`config.mk`:
```
export PLATFORM = asap7
export DESIGN_NAME = hazard_ctrl_flat
export DESIGN_NICKNAME = d
export VERILOG_FILES = /design/src/rtl/hazard_ctrl_if.sv /design/src/rtl/hazard_ctrl.sv /design/src/flat_wrapper.sv
export SDC_FILE = /design/constraint.sdc
export NUM_CORES = 1
export LEC_CHECK = 0
export BUFFER_PORTS_ARGS = -buffer_cell BUFx2_ASAP7_75t_R
export CAP_MARGIN = 30
export CORE_MARGIN = 1.2
export CORE_UTILIZATION = 49
export CORNER = BC
export CTS_CLUSTER_SIZE = 25
export DETAILED_ROUTE_END_ITERATION = 10
export MAX_ROUTING_LAYER = M5
export PLACE_DENSITY = 0.78
export SYNTH_ARGS = -nofsm -noshare
export SYNTH_HDL_FRONTEND = slang
export SYNTH_SLANG_ARGS = --single-unit
export TNS_END_PERCENT = 5
```
`constraint.sdc`:
```
# times in ps, capacitances in fF
create_clock -name clk -period 250 [get_ports clk]
set_input_delay 25 -clock clk [delete_from_list [all_inputs] [get_ports clk]]
set_output_delay 25 -clock clk [all_outputs]
set_load 1 [all_outputs]
```
`src/rtl/hazard_ctrl_if.sv`:
```
// Pipeline-to-hazard-controller bundle: ID/EX hazard inputs in, stall/flush controls out.
// master = pipeline side, slave = hazard_ctrl.
interface hazard_ctrl_if #(
  parameter int CNT_W = 16
);
  logic             id_valid_i;
  logic [4:0]       id_rs1_i;
  logic [4:0]       id_rs2_i;
  logic             id_uses_rs1_i;
  logic             id_uses_rs2_i;
  logic             ex_valid_i;
  logic             ex_is_load_i;
  logic [4:0]       ex_rd_i;
  logic             ex_redirect_i;
  logic             mdu_start_i;
  logic             mdu_done_i;
  logic             pc_stall_o;
  logic             if_stall_o;
  logic             if_flush_o;
  logic             id_flush_o;
  logic             ex_stall_o;
  logic [1:0]       state_o;
  logic [CNT_W-1:0] stall_count_o;
  logic             watchdog_o;

  modport master (
    output id_valid_i, id_rs1_i, id_rs2_i, id_uses_rs1_i, id_uses_rs2_i,
           ex_valid_i, ex_is_load_i, ex_rd_i, ex_redirect_i, mdu_start_i, mdu_done_i,
    input  pc_stall_o, if_stall_o, if_flush_o, id_flush_o, ex_stall_o,
           state_o, stall_count_o, watchdog_o
  );

  modport slave (
    input  id_valid_i, id_rs1_i, id_rs2_i, id_uses_rs1_i, id_uses_rs2_i,
           ex_valid_i, ex_is_load_i, ex_rd_i, ex_redirect_i, mdu_start_i, mdu_done_i,
    output pc_stall_o, if_stall_o, if_flush_o, id_flush_o, ex_stall_o,
           state_o, stall_count_o, watchdog_o
  );
endinterface

```
`src/rtl/hazard_ctrl.sv`:
```
// IF/ID/EX hazard controller: load-use bubbles, redirect flush sequencing, MDU hold with watchdog.
// Controls are combinational from state and current inputs; state and counters are registered.
module hazard_ctrl #(
  parameter int FLUSH_CYCLES = 2,
  parameter int MAX_STALL    = 64,
  parameter int CNT_W        = 16
) (
  input logic          clk,
  input logic          rst,
  hazard_ctrl_if.slave bus
);
  localparam int FW = (FLUSH_CYCLES > 1) ? $clog2(FLUSH_CYCLES) : 1;
  localparam int MW = $clog2(MAX_STALL + 1);
  localparam logic [FW-1:0] FL_START  = FW'((FLUSH_CYCLES > 1) ? FLUSH_CYCLES - 2 : 0);
  localparam logic [FW-1:0] FL_RELOAD = FW'(FLUSH_CYCLES - 1);
  localparam logic [MW-1:0] MDU_LIMIT = MW'(MAX_STALL);

  typedef enum logic [1:0] {
    S_RUN         = 2'd0,
    S_LOAD_BUBBLE = 2'd1,
    S_REDIRECT    = 2'd2,
    S_MDU_WAIT    = 2'd3
  } state_e;

  state_e           state_q, state_d;
  logic [FW-1:0]    fl_cnt_q, fl_cnt_d;
  logic [MW-1:0]    mdu_cnt_q, mdu_cnt_d;
  logic             wd_q, wd_d;
  logic [CNT_W-1:0] stall_cnt_q;

  logic lu;
  logic pc_stall, if_stall, if_flush, id_flush, ex_stall;

  assign lu = bus.ex_valid_i & bus.ex_is_load_i & (bus.ex_rd_i != 5'd0) & bus.id_valid_i &
              ((bus.id_uses_rs1_i & (bus.id_rs1_i == bus.ex_rd_i)) |
               (bus.id_uses_rs2_i & (bus.id_rs2_i == bus.ex_rd_i)));

  always_comb begin
    state_d   = state_q;
    fl_cnt_d  = fl_cnt_q;
    mdu_cnt_d = mdu_cnt_q;
    wd_d      = wd_q;
    pc_stall  = 1'b0;
    if_stall  = 1'b0;
    if_flush  = 1'b0;
    id_flush  = 1'b0;
    ex_stall  = 1'b0;
    case (state_q)
      S_RUN, S_LOAD_BUBBLE: begin
        if (bus.ex_redirect_i) begin
          if_flush = 1'b1;
          id_flush = 1'b1;
          if (FLUSH_CYCLES > 1) begin
            state_d  = S_REDIRECT;
            fl_cnt_d = FL_START;
          end else begin
            state_d = S_RUN;
          end
        end else if (bus.mdu_start_i) begin
          pc_stall  = 1'b1;
          if_stall  = 1'b1;
          ex_stall  = 1'b1;
          id_flush  = 1'b1;
          state_d   = S_MDU_WAIT;
          mdu_cnt_d = MW'(1);
        end else if ((state_q == S_RUN) && lu) begin
          // EX holds the bubble next cycle, so the same pair must not stall twice
          pc_stall = 1'b1;
          if_stall = 1'b1;
          id_flush = 1'b1;
          state_d  = S_LOAD_BUBBLE;
        end else begin
          state_d = S_RUN;
        end
      end
      S_REDIRECT: begin
        if_flush = 1'b1;
        id_flush = 1'b1;
        if (bus.ex_redirect_i) begin
          fl_cnt_d = FL_RELOAD;
        end else if (fl_cnt_q == '0) begin
          state_d = S_RUN;
        end else begin
          fl_cnt_d = fl_cnt_q - FW'(1);
        end
      end
      S_MDU_WAIT: begin
        if (bus.mdu_done_i) begin
          state_d = S_RUN;
        end else if (mdu_cnt_q == MDU_LIMIT) begin
          wd_d    = 1'b1;
          state_d = S_RUN;
        end else begin
          pc_stall  = 1'b1;
          if_stall  = 1'b1;
          ex_stall  = 1'b1;
          id_flush  = 1'b1;
          mdu_cnt_d = mdu_cnt_q + MW'(1);
        end
      end
      default: state_d = S_RUN;
    endcase
  end

  // Gating with rst keeps controls quiet while reset is held, regardless of inputs
  assign bus.pc_stall_o    = rst & pc_stall;
  assign bus.if_stall_o    = rst & if_stall;
  assign bus.if_flush_o    = rst & if_flush;
  assign bus.id_flush_o    = rst & id_flush;
  assign bus.ex_stall_o    = rst & ex_stall;
  assign bus.state_o       = state_q;
  assign bus.stall_count_o = stall_cnt_q;
  assign bus.watchdog_o    = wd_q;

  always_ff @(posedge clk or negedge rst) begin
    if (!rst) begin
      state_q     <= S_RUN;
      fl_cnt_q    <= '0;
      mdu_cnt_q   <= '0;
      wd_q        <= 1'b0;
      stall_cnt_q <= '0;
    end else begin
      state_q   <= state_d;
      fl_cnt_q  <= fl_cnt_d;
      mdu_cnt_q <= mdu_cnt_d;
      wd_q      <= wd_d;
      if (pc_stall && (stall_cnt_q != '1)) stall_cnt_q <= stall_cnt_q + CNT_W'(1);
    end
  end
endmodule

```
`src/flat_wrapper.sv`:
```
// flat-port wrapper written by rule: the top's interface ports become plain ports
module hazard_ctrl_flat 
#(
  parameter int FLUSH_CYCLES = 2,
  parameter int MAX_STALL    = 64,
  parameter int CNT_W        = 16
)
  (clk, rst, bus_id_valid_i, bus_id_rs1_i, bus_id_rs2_i, bus_id_uses_rs1_i, bus_id_uses_rs2_i, bus_ex_valid_i, bus_ex_is_load_i, bus_ex_rd_i, bus_ex_redirect_i, bus_mdu_start_i, bus_mdu_done_i, bus_pc_stall_o, bus_if_stall_o, bus_if_flush_o, bus_id_flush_o, bus_ex_stall_o, bus_state_o, bus_stall_count_o, bus_watchdog_o);
  hazard_ctrl_if #(.CNT_W(CNT_W)) bus_i ();
  input logic clk;
  input logic rst;
  input wire logic [$bits(bus_i.id_valid_i)-1:0] bus_id_valid_i;
  input wire logic [$bits(bus_i.id_rs1_i)-1:0] bus_id_rs1_i;
  input wire logic [$bits(bus_i.id_rs2_i)-1:0] bus_id_rs2_i;
  input wire logic [$bits(bus_i.id_uses_rs1_i)-1:0] bus_id_uses_rs1_i;
  input wire logic [$bits(bus_i.id_uses_rs2_i)-1:0] bus_id_uses_rs2_i;
  input wire logic [$bits(bus_i.ex_valid_i)-1:0] bus_ex_valid_i;
  input wire logic [$bits(bus_i.ex_is_load_i)-1:0] bus_ex_is_load_i;
  input wire logic [$bits(bus_i.ex_rd_i)-1:0] bus_ex_rd_i;
  input wire logic [$bits(bus_i.ex_redirect_i)-1:0] bus_ex_redirect_i;
  input wire logic [$bits(bus_i.mdu_start_i)-1:0] bus_mdu_start_i;
  input wire logic [$bits(bus_i.mdu_done_i)-1:0] bus_mdu_done_i;
  output wire logic [$bits(bus_i.pc_stall_o)-1:0] bus_pc_stall_o;
  output wire logic [$bits(bus_i.if_stall_o)-1:0] bus_if_stall_o;
  output wire logic [$bits(bus_i.if_flush_o)-1:0] bus_if_flush_o;
  output wire logic [$bits(bus_i.id_flush_o)-1:0] bus_id_flush_o;
  output wire logic [$bits(bus_i.ex_stall_o)-1:0] bus_ex_stall_o;
  output wire logic [$bits(bus_i.state_o)-1:0] bus_state_o;
  output wire logic [$bits(bus_i.stall_count_o)-1:0] bus_stall_count_o;
  output wire logic [$bits(bus_i.watchdog_o)-1:0] bus_watchdog_o;
  assign bus_i.id_valid_i = bus_id_valid_i;
  assign bus_i.id_rs1_i = bus_id_rs1_i;
  assign bus_i.id_rs2_i = bus_id_rs2_i;
  assign bus_i.id_uses_rs1_i = bus_id_uses_rs1_i;
  assign bus_i.id_uses_rs2_i = bus_id_uses_rs2_i;
  assign bus_i.ex_valid_i = bus_ex_valid_i;
  assign bus_i.ex_is_load_i = bus_ex_is_load_i;
  assign bus_i.ex_rd_i = bus_ex_rd_i;
  assign bus_i.ex_redirect_i = bus_ex_redirect_i;
  assign bus_i.mdu_start_i = bus_mdu_start_i;
  assign bus_i.mdu_done_i = bus_mdu_done_i;
  assign bus_pc_stall_o = bus_i.pc_stall_o;
  assign bus_if_stall_o = bus_i.if_stall_o;
  assign bus_if_flush_o = bus_i.if_flush_o;
  assign bus_id_flush_o = bus_i.id_flush_o;
  assign bus_ex_stall_o = bus_i.ex_stall_o;
  assign bus_state_o = bus_i.state_o;
  assign bus_stall_count_o = bus_i.stall_count_o;
  assign bus_watchdog_o = bus_i.watchdog_o;
  hazard_ctrl #(.FLUSH_CYCLES(FLUSH_CYCLES), .MAX_STALL(MAX_STALL), .CNT_W(CNT_W)) u_core (.clk(clk), .rst(rst), .bus(bus_i));
endmodule
```
== After elaboration in Yosys (flattened, before gate mapping) ==
Index checks and enable logic that the tools add are counted.

* Reduce and logical (&&, ||, !) cells: 11
* Bitwise gates (word level): 12
* Equal/unequal tests: 15
* Multiplexer cells: 30
* Add/sub/neg operators: 3

{| class="wikitable"
|+ Operators with widths
! kind !! count
|-
| 7-bit 2-to-1 mux || 4
|-
| 16-bit by 1-bit adder with 16-bit output (second input constant) || 1
|-
| 16-bit != test (second input constant) || 1
|-
| 2-bit != test (second input constant) || 7
|-
| 7-bit one-hot mux with 2 select lines || 1
|-
| 1-bit 2-to-1 mux || 13
|-
| 2-bit 2-to-1 mux || 6
|-
| 1-bit AND || 10
|-
| 5-bit == test || 2
|-
| 1-bit one-hot mux with 2 select lines || 4
|-
| 7-bit by 1-bit adder with 7-bit output (second input constant) || 1
|-
| 7-bit == test (second input constant) || 1
|-
| 2-bit one-hot mux with 3 select lines || 1
|-
| 3-bit AND reduction || 2
|-
| 5-bit AND reduction || 1
|-
| 5-bit nonzero test || 1
|-
| 2-bit == test (second input constant) || 2
|-
| 2-bit nonzero test || 2
|-
| 3-bit by 2-bit != test with 1-bit output (second input constant) || 1
|-
| 1-bit one-hot mux with 3 select lines || 1
|-
| 2-bit by 1-bit == test with 1-bit output (second input constant) || 1
|-
| 1-bit logical AND || 2
|-
| 2-bit logical NOT || 1
|-
| 2-bit AND reduction || 1
|-
| other kinds (4) || 4
|}

* Word-level logic and storage cells: 76
* Bits in registers: 27
* Output and inout bits: 24

== Longest topological paths before layout ==
* Depth in word-level cells: 10
* Gate-level depth with buffers: 8
* Depth with buffers taken out: 7

== Worst setup path before layout ==
No wires, ideal clock.

* Path type: register to register
* From: register u_core.stall_cnt_q[0], in the netlist u_core.bus.stall_count_o[0]
* To: register u_core.stall_cnt_q[12], in the netlist u_core.bus.stall_count_o[12]
* Arrival: 233.0 ps
* Cell stages (with the launch flop): 9
* Path slack: 1.6 ps
* Path buffers: 1
* Clock period less this slack: 248.4 ps
* Cells stage by stage: DFFASRHQNx1 > OR4x1 > OR4x2 > OR4x1 > OR4x1 > OA21x2 > BUFx12f > AND3x2 > XNOR2x1

* Longest elaborated chain between the ends: 2
* Elaborated cells between the ends (all ways): 3

{| class="wikitable"
|+ RTL lines
! what !! RTL line !! source
|-
| from (decl) || hazard_ctrl.sv:29 || <nowiki>logic [CNT_W-1:0] stall_cnt_q;</nowiki>
|-
| from (signal assigned) || hazard_ctrl.sv:127 || <nowiki>if (pc_stall && (stall_cnt_q != '1)) stall_cnt_q <= stall_cnt_q + CNT_W'(1);</nowiki>
|-
| branches (longest 2 deep; another with 16-bit by 1-bit adder with 16-bit output) || - ||
|}

Several ways; the timed one is not identified.
A chain may end at the register's enable or synchronous reset.

== Final worst setup path ==
* From: register u_core.stall_cnt_q[1], in the netlist u_core.bus.stall_count_o[1]
* To: register u_core.stall_cnt_q[0], in the netlist u_core.bus.stall_count_o[0]

* Longest elaborated chain between the ends: 2

{| class="wikitable"
|+ RTL lines
! what !! RTL line
|-
| 16-bit != test || hazard_ctrl.sv:127
|-
| 1-bit logical AND || hazard_ctrl.sv:127
|}

No other way between the ends.

==> run summary <==
run status: complete, no violations
share of the cycle needed by the critical path after routing: 97.4%
Die Area: 89.8 um^2
number of port buffers: 48
top-level port count: 49
max cap viols: 0
growth of design area from synthesis to finish: 32.8%
cts bufs inserted: 3
worst voltage drop across the vdd grid: 4150 uV
critical path startpoint category: register
Post-Synthesis Cell Area: 24.5 um^2
pin slew with the least headroom to its limit: 44.5 ps
sum of negative setup slack: 0 ps
leading cell types by total area after synthesis: DFFASRHQNx1_ASAP7_75t_R (42%), XNOR2x2_ASAP7_75t_R (9.2%), INVx1_ASAP7_75t_R (5.0%)
leakage power: 18.6 nW
final net count: 298
unrepaired setup endpoints after global routing: true
DIE HEIGHT: 9.47 um
pin count of the biggest net entering global routing: 16
Overall Global Routing Usage: 9.02%
DP HPWL: 394 um
DRC violations left: 0
clock sink total: 27
tightest slew margin relative to the limit: 86.1%
RePlAce Congestion: 0.563
largest clock skew in the final design: 3.68 ps
aggregate global routing overflow: 0
fin util: 68.7%
register bit total from synthesis: 27
cell type with the largest total area after synthesis: DFFASRHQNx1_ASAP7_75t_R
power per unit of standard cell area: 20,400 nW/um^2
Site Rows: 25
number of hold-slack violations in the final timing report: 0
Final Power: 0.665 mW
global-route wire length before repair: 807 um
overall routed net length: 472 um
routed wire length per instance: 1.47 um
final-layout worst hold slack: 3.57 ps
maximum buffer depth of the clock tree: 2
Max Slew Vio Count: 0
most repeated cell in the gate-level netlist after synthesis: INVx1_ASAP7_75t_R
synthesis warning total: 1
arrival time of the worst setup path: 271 ps
clock tree root buffer cell: BUFx2_ASAP7_75t_R
number of DRC markers in iteration 0: 33
share of synthesized area occupied by flip-flops and latches: 41.7%
worst-path maximum fanout: 5
post-synthesis cell count: 175
library cells used by synthesis: 30
CTS tree: done
final setup violation count: 0
fraction of final layout cells with drive strength greater than 1: 45.2%
Antenna Diode Count: 0
total number of vias: 1,886
top-area cell type share of the netlist area: 41.7%
maximum frequency from static timing analysis: 4100 MHz
endpoint required time on the critical path: 278 ps
mean post-synth cell area: 0.140 um^2
Via density: 5.86
fraction of registers with async set or reset after synthesis: 100%
clock edge transition at the registers on the reported setup and hold paths: 32 ps
Worst-Skew Late Latency: 38 ps
Antenna Violating Nets Remaining: 0
final worst path period need: 244 ps
Initial Util: 51.8%
first-pass detailed-route iteration total: 2
critical path class: reg -> reg
most frequent cells after synthesis: INVx1_ASAP7_75t_R (28), DFFASRHQNx1_ASAP7_75t_R (27), XNOR2x2_ASAP7_75t_R (14)
most used flip-flop cell after synthesis: DFFASRHQNx1_ASAP7_75t_R
placed instance count: 308
die outline width: 9.47 um
Worst Hold Class: in -> async
number of cell instances on the worst register-to-register path: 7
fin cells: 322
critical path capture point type: register
via count of the first global-routing pass: 1,812
number of H-tree levels: 1
core region area: 47.4 um^2
critical path, stage by stage, from the launching register on:
cell and delay (ps):
DFFASRHQNx1_ASAP7_75t_R 47, OR4x1_ASAP7_75t_R 31, OR4x2_ASAP7_75t_R 34, OR4x1_ASAP7_75t_R 31, OR4x1_ASAP7_75t_R 30, OA21x2_ASAP7_75t_R 19, BUFx3_ASAP7_75t_R 19, XNOR2x2_ASAP7_75t_R 22
path summary, 6_finish.rpt:
check	startpoint	endpoint	slack [ps]
max	u_core.bus.stall_count_o[1]$_DFFE_PN0P_	u_core.bus.stall_count_o[0]$_DFFE_PN0P_	6
min	rst	u_core.bus.stall_count_o[13]$_DFFE_PN0P_	4
max reg2reg	u_core.bus.stall_count_o[1]$_DFFE_PN0P_	u_core.bus.stall_count_o[0]$_DFFE_PN0P_	6
min reg2reg	u_core.bus.stall_count_o[12]$_DFFE_PN0P_	u_core.bus.stall_count_o[12]$_DFFE_PN0P_	43
max in group asynchronous	rst	u_core.bus.stall_count_o[7]$_DFFE_PN0P_	204
min in group clk	bus_mdu_done_i	u_core.bus.watchdog_o$_DFFE_PN0P_	4
routing by layer:
metal	up-vias	wire (um)	track usage [%]	part of all wire, %
M7	-	0	-	0
M6	0	0	-	0
M5	0	19	2.34	4.0
M4	27	40	2.30	8.5
M3	101	231	14.1	49
M2	1007	181	14.9	38
M1	751	-	-	-
placed cells by master, fill, tap and decap left out:
cell and count:
BUFx2_ASAP7_75t_R 55, INVx1_ASAP7_75t_R 28, DFFASRHQNx1_ASAP7_75t_R 27, TIEHIx1_ASAP7_75t_R 27, BUFx3_ASAP7_75t_R 19, XNOR2x2_ASAP7_75t_R 14
NOR2x1_ASAP7_75t_R 11, OA21x2_ASAP7_75t_R 11, AO21x1_ASAP7_75t_R 10, AOI21x1_ASAP7_75t_R 10, AND3x1_ASAP7_75t_R 7, OR3x1_ASAP7_75t_R 6
AND2x2_ASAP7_75t_R 5, NAND2x1_ASAP7_75t_R 5, OR2x2_ASAP7_75t_R 5, AND4x1_ASAP7_75t_R 4, AND4x2_ASAP7_75t_R 4, OAI21x1_ASAP7_75t_R 4
OR4x1_ASAP7_75t_R 3, AND5x1_ASAP7_75t_R 2, OA211x2_ASAP7_75t_R 2, AND2x4_ASAP7_75t_R 2, XNOR2x1_ASAP7_75t_R 2, AO21x2_ASAP7_75t_R 1
OA222x2_ASAP7_75t_R 1, AOI22x1_ASAP7_75t_R 1, OR5x1_ASAP7_75t_R 1, OR2x6_ASAP7_75t_R 1, NOR3x1_ASAP7_75t_R 1, OR4x2_ASAP7_75t_R 1
AND3x2_ASAP7_75t_R 1, OR3x4_ASAP7_75t_R 1
sequential cells by signal, summed over array words and instances, names as in the netlist:
name,cells
u_core.bus.stall_count_o,16
u_core.fl_cnt_q,1
u_core.bus.watchdog_o,1
u_core.mdu_cnt_q,7
u_core.bus.state_o,2
through the flow:
stage	worst slack [ps]	area (um^2)
floorplan	1.60	25.7
global route	-0.838	32.6
global placement	8.20	31.3
detailed placement	6.55	31.3
CTS	2.43	32.1
finish	6.38	32.6
kinds of logic (layout without fill, tap and decap cells):
group / after synthesis / after routing / synth area share [%]
and+or+nand+nor: 60 / 60 / 23.5
other: 1 / 27 / 0.178
xor gates and xnor gates: 16 / 16 / 10.6
DFF: 27 / 27 / 41.7
AOI/OAI and AO/OA: 39 / 40 / 17.0
buffers and inverters: 32 / 102 / 6.96
final cells by class:
class | instances | area [um^2]
fill | 274 | 14.8
multi-input combinational | 116 | 12.8
sequential | 27 | 10.2
timing repair buffer | 70 | 5.38
tap | 50 | 1.46
inverter | 28 | 1.22
tie | 27 | 1.18
clock buffer | 4 | 0.292
power breakdown:
part           internal [mW]  switching (mW)
clock                 0.0216          0.0481
combinational          0.187           0.162
sequential             0.207          0.0391
timing repair:
item,4_1_cts,5_1_grt
hold endpoints to repair,12,0
setup buffers,3,3
pin swaps,1,3
gates cloned,0,1
resized for setup,1,2
hold buffers,3,0
endpoints found under the setup margin,2,6
No activity file was read; power rests on OpenSTA's default activity.
